[config.mk]
export PLATFORM = ihp-sg13g2
export DESIGN_NAME = packet_fifo
export DESIGN_NICKNAME = d
export VERILOG_FILES = /design/src/rtl/packet_fifo.sv
export SDC_FILE = /design/constraint.sdc
export NUM_CORES = 1
export LEC_CHECK = 0
export BUFFER_PORTS_ARGS = -buffer_cell sg13g2_buf_2
export CORE_MARGIN = 20
export CORE_UTILIZATION = 55
export CTS_CLUSTER_DIAMETER = 60
export CTS_CLUSTER_SIZE = 7
export DETAILED_ROUTE_END_ITERATION = 7
export PLACE_DENSITY_LB_ADDON = 0.15
export RECOVER_POWER = 100
export SLEW_MARGIN = 30
export SYNTH_ARGS = -nofsm -noshare
export SYNTH_HDL_FRONTEND = slang
export SYNTH_SLANG_ARGS = --single-unit
[constraint.sdc]
create_clock -name clock -period 3.1 [get_ports clock]
set_input_delay 0.62 -clock clock [delete_from_list [all_inputs] [get_ports clock]]
set_output_delay 0.62 -clock clock [all_outputs]
set_load 0.05 [all_outputs]
[src/rtl/packet_fifo.sv]
// packet_fifo: store-and-forward packet FIFO; words become readable only after their packet's last beat commits.
// Optional PACKET_FIFO_DROP_EN adds receiver_drop, which discards a packet flagged on its last beat.
module packet_fifo #(
  parameter type T = logic [31:0],
  parameter int DEPTH = 32,
  parameter int RESERVED = 0,
  localparam int CW = $clog2(DEPTH) + 1
) (
  input  logic          clock,
  input  logic          reset,
  input  logic          receiver_valid,
  output logic          receiver_ready,
  input  T              receiver_data,
  input  logic          receiver_last,
`ifdef PACKET_FIFO_DROP_EN
  input  logic          receiver_drop,
`endif
  output logic          sender_valid,
  input  logic          sender_ready,
  output T              sender_data,
  output logic          sender_last,
  output logic          available,
  output logic [CW-1:0] level,
  output logic [CW-1:0] packets,
  output logic          overflow,
  output logic          dropped
);

  localparam int AW = $clog2(DEPTH);

  // IDLE: between packets | ACTIVE: mid-packet, storing | DISCARD: swallowing an oversize packet
  typedef enum logic [1:0] {IDLE, ACTIVE, DISCARD} state_t;

  state_t          state;
  logic [AW-1:0]   wr_ptr;
  logic [AW-1:0]   commit_ptr;
  logic [AW-1:0]   rd_ptr;
  logic [CW-1:0]   used;
  logic [CW-1:0]   committed;
  T                mem [DEPTH];
  // Last flags live in flops so the packet count can react in the same cycle a read is issued.
  logic [DEPTH-1:0] last_mem;

  logic full;
  logic accept;
  logic write;
  logic drop_now;
  logic commit;
  logic rewind;
  logic read_data;
  logic read_last;

  function automatic logic [AW-1:0] next_ptr(input logic [AW-1:0] p);
    return (p == AW'(DEPTH - 1)) ? '0 : p + AW'(1);
  endfunction

  assign full           = (used == CW'(DEPTH));
  assign receiver_ready = (state == DISCARD) || !full;
  assign accept         = receiver_valid && receiver_ready;
  assign write          = accept && (state != DISCARD);
`ifdef PACKET_FIFO_DROP_EN
  assign drop_now       = write && receiver_last && receiver_drop;
`else
  assign drop_now       = 1'b0;
`endif
  assign commit         = write && receiver_last && !drop_now;
  assign rewind         = (state == ACTIVE) && full && (committed == '0);
  assign read_data      = (!sender_valid || sender_ready) && (committed != '0);
  assign read_last      = last_mem[rd_ptr];

  assign level     = committed;
  assign available = (used < CW'(DEPTH - RESERVED));

  always_ff @(posedge clock) begin
    if (write) begin
      mem[wr_ptr]      <= receiver_data;
      last_mem[wr_ptr] <= receiver_last;
    end
    if (read_data) sender_data <= mem[rd_ptr];
  end

  always_ff @(posedge clock) begin
    if (reset) begin
      state        <= IDLE;
      wr_ptr       <= '0;
      commit_ptr   <= '0;
      rd_ptr       <= '0;
      used         <= '0;
      committed    <= '0;
      packets      <= '0;
      sender_valid <= 1'b0;
      sender_last  <= 1'b0;
      overflow     <= 1'b0;
      dropped      <= 1'b0;
    end else begin
      overflow <= rewind;
      dropped  <= drop_now;

      if (rewind || drop_now) wr_ptr <= commit_ptr;
      else if (write)         wr_ptr <= next_ptr(wr_ptr);
      if (commit)    commit_ptr <= next_ptr(wr_ptr);
      if (read_data) rd_ptr     <= next_ptr(rd_ptr);

      // A rewind never coincides with a read (committed is zero then), so subtracting is safe.
      used      <= ((rewind || drop_now) ? committed : used + CW'(write)) - CW'(read_data);
      committed <= (commit ? used + CW'(1) : committed) - CW'(read_data);
      packets   <= packets + CW'(commit) - CW'(read_data && read_last);

      if (read_data) begin
        sender_valid <= 1'b1;
        sender_last  <= read_last;
      end else if (sender_ready) begin
        sender_valid <= 1'b0;
      end

      case (state)
        IDLE:    if (accept && !receiver_last) state <= ACTIVE;
        ACTIVE:  if (rewind) state <= DISCARD;
                 else if (accept && receiver_last) state <= IDLE;
        DISCARD: if (accept && receiver_last) state <= IDLE;
        default: state <= IDLE;
      endcase
    end
  end

endmodule

==> results.ini <==
[run_status]
status = finished with violations
violations = max-fanout violations

[clocking]
cts_tree = done
path_clk_slew_ps = 20
clk_latency_ps = 420
post_cts_resized = 0
cts.path.max_buffers = 4
htreeDepth = 5
cts_buffers = 217
cts-root-buf = buf_16
cts_hold_buffers = 0
cts_setup_buffers = 0
clock_sinks = 1126

[cells_and_area]
drive_gt1_share_pct = 6.28
syn_to_final_growth_pct = 14.9
stdcell_area_sq_mm = 0.114
nFillCells = 7899
finalNonFillerCells = 4969
n_antenna_cell = 0
nNetsFinal = 4974
fin_util_pct = 64.1

[placed_design]
dpl_worst_slack_ps = 529
dp.cells = 4718
dpl-instance-area_sq_mm = 0.104
portBuffers = 85
hpwl_um = 132000
gp_congestion = 0.468

[pwr]
leakage_nw = 4840
p_sw_mw = 9.19
swShare_pct = 19.7
peakVddDrop_mv = 7.55
share_comb_of_total_power_pct = 18.1
internal-power_mw = 37.5
p_seq_share_pct = 48.7
power_density_mw_per_mm2 = 410
pwr-share-clk_pct = 33.2
p_total_mw = 46.7

[timing]
finClkSkew_ps = 14.8
setup_viol = 0
max_freq_mhz = 387
finalMaxSlewViolations = 0
fin_crit_ps = 2590
fin_ws_ps = 514
hold_violations = 0
drv_fanout = 1
fin_tns_setup_ps = 0
relSlewSlack_pct = 66.0
tightest_slew_ps = 853
rsz0062_at_grt = false
hold_slack_ps = 277
post-route-period-util_pct = 83.4

[detailed_routing]
drt_iter0_markers = 1185
drt.antenna.violating_nets = 0
drt_first_pass_iters = 4
wl_um = 179000
wire_per_inst_um = 36.0
via_count = 29700
vias_per_cell = 5.99
drc = 0

[critical_path]
crit_required_ps = 3400
cp_slowest_cell = buf_1
r2r_slack_ps = 510
regToRegEndpoint = sender_data[20]
start_kind = flip-flop
worstSetupPathType = reg -> reg
path_buf_inv = 4
cp-end-kind = flip-flop
ff2ff_path_depth = 9
critPathMaxFanout = 8
arrival_ps = 2890
crit_family = buffers and inverters
path_cells = buf_1, buf_1, buf_1, buf_1, mux4_1, nor2b_1, a21oi_1, mux4_1, o21ai_1
worst_r2r_startpoint = rd_ptr[0]
cp_slowest_stage_delay_ps = 430
crit_top_cell = buf_1

[grt]
antenna_found_initial = 1
grt_max_degree = 17
grt_usage_pct = 10.6
grt_overflow = 0
grt_pass1_wl_um = 263000
grt_pass1_vias = 32800

[synthesis]
ys_seq_area_share_pct = 55.6
synth_warnings = 1
ys_ff_latch = 1126
synth_ff_type = dfrbpq_1
avgSynthCellArea_sq_um = 29.0
ys_types = 42
synthCells = 3423
syn_area_sq_mm = 0.0992

[floorplanning]
dieWidth_um = 465
nWellTaps = 0
core_area_sq_mm = 0.178
die_area_sq_mm = 0.216
ios = 87
die_h_um = 465
placementRows = 111
start_util_pct = 55.7

[hold_path]
hold_path_end = sender_data[25]
hp-start = sender_data[25]
holdCritPathClass = reg -> reg
min_path_cells = 2

[run]
cap_violations = 0

-- worst register-to-register path: cells and delay by family (launching register included) --
| kind | cells | stage delay (ps) |
|---|---|---|
| AO/OA/AOI/OAI | 2 | 200 |
| multiplexers | 2 | 580 |
| buffers and inverters | 4 | 1350 |
| flip-flops | 1 | 270 |
| AND/OR/NAND/NOR | 1 | 80 |
-- cell families (layout without fill, tap and decap cells) --
family / after synthesis / count (layout) / synth area share, %
and+or+nand+nor: 327 / 327 / 3.05
buffers and inverters: 417 / 838 / 8.09
muxes: 1402 / 1402 / 31.7
DFF: 1126 / 1126 / 55.6
AOI/OAI and AO/OA: 124 / 124 / 1.19
other: 2 / 1127 / 0.0146
xor gates and xnor gates: 25 / 25 / 0.366
-- placed cells by master (no fill, tap or decap), drive strengths merged --
cell type	count
xor2	9
o21ai	49
or4	3
and4	2
xnor2	16
a22oi	7
a21oi	60
nor3	41
and2	15
nand2b	16
nor4	9
or2	4
nand4	5
and3	5
a221oi	1
or3	4
nand3b	2
nand3	17
buf	804
tielo	1
mux2	1100
dfrbpq	1126
mux4	302
nor2	71
a21o	7
nor2b	45
inv	34
nand2	88
tiehi	1126
-- cell usage after synthesis (3+ instances only) --
| master | instances | area [sq um] |
|---|---|---|
| buf_16 | 91 | 4130 |
| or2_1 | 4 | 36.3 |
| and2_1 | 13 | 118 |
| nor3_1 | 32 | 290 |
| nand4_1 | 5 | 54.4 |
| nand3_1 | 17 | 154 |
| nor2b_1 | 44 | 399 |
| nand2_1 | 63 | 457 |
| nand2b_1 | 15 | 136 |
| a22oi_1 | 7 | 75.9 |
| o21ai_1 | 49 | 445 |
| dfrbpq_1 | 1126 | 55200 |
| or3_1 | 4 | 50.8 |
| and3_1 | 5 | 63.5 |
| inv_1 | 10 | 54.4 |
| buf_1 | 157 | 1140 |
| a21o_1 | 7 | 88.9 |
| mux2_1 | 1100 | 20000 |
| nor2_1 | 69 | 501 |
| mux4_1 | 302 | 11500 |
| buf_2 | 44 | 399 |
| or4_1 | 3 | 43.5 |
| nor3_2 | 9 | 147 |
| buf_4 | 43 | 624 |
| buf_8 | 71 | 1670 |
| a21oi_1 | 58 | 526 |
| xor2_1 | 9 | 131 |
| nor4_2 | 7 | 152 |
| nand2_2 | 25 | 272 |
| xnor2_1 | 16 | 232 |
-- metal layers --
metal,up-vias,global-route usage [%],wire (um)
Metal1,15700,-,-
Metal2,13800,24.3,91600
Metal3,248,18.6,85400
Metal4,4,0.0346,1740
Metal5,-,0.0250,182
-- power by group through the flow --
stage | Combinational [mW] | Clock, mW | Sequential [mW]
after floorplan | 6.80 | 0 | 23.1
after global placement | 8.54 | 0 | 22.9
after detailed placement | 8.57 | 0 | 22.9
after CTS | 8.62 | 15.6 | 22.8
after global routing | 9.07 | 16.1 | 22.9
final | 8.46 | 15.5 | 22.8
-- state kept, by name (all words and copies together) (netlist names), 5 cells and up --
name         cells
wr_ptr           5
used             6
packets          6
rd_ptr           5
level            6
sender_data     32
last_mem        32
commit_ptr       5
mem           1024
-- worst max-delay path by stage --
stage | from | to | cells after the start
2_1_floorplan | receiver_valid | mem[3][10] | 10
3_3_place_gp | receiver_valid | mem[7][16] | 8
3_5_place_dp | receiver_valid | mem[7][16] | 8
4_1_cts | used[1] | mem[7][16] | 7
5_1_grt | used[1] | mem[13][22] | 7
6_report | rd_ptr[0] | sender_data[20] | 9
-- final cells by class --
type / instances / area [sq um] / share of cell area (%)
Clock inverter: 23 / 158 / 0.138
Sequential cell: 1126 / 55200 / 48.4
Multi-Input combinational cell: 1878 / 35900 / 31.5
Clock buffer: 228 / 10300 / 9.01
Inverter: 11 / 61.7 / 0.0541
Tie cell: 1127 / 8180 / 7.17
Timing Repair Buffer: 576 / 4290 / 3.76
Note: power is estimated with default switching activity, not from simulation.
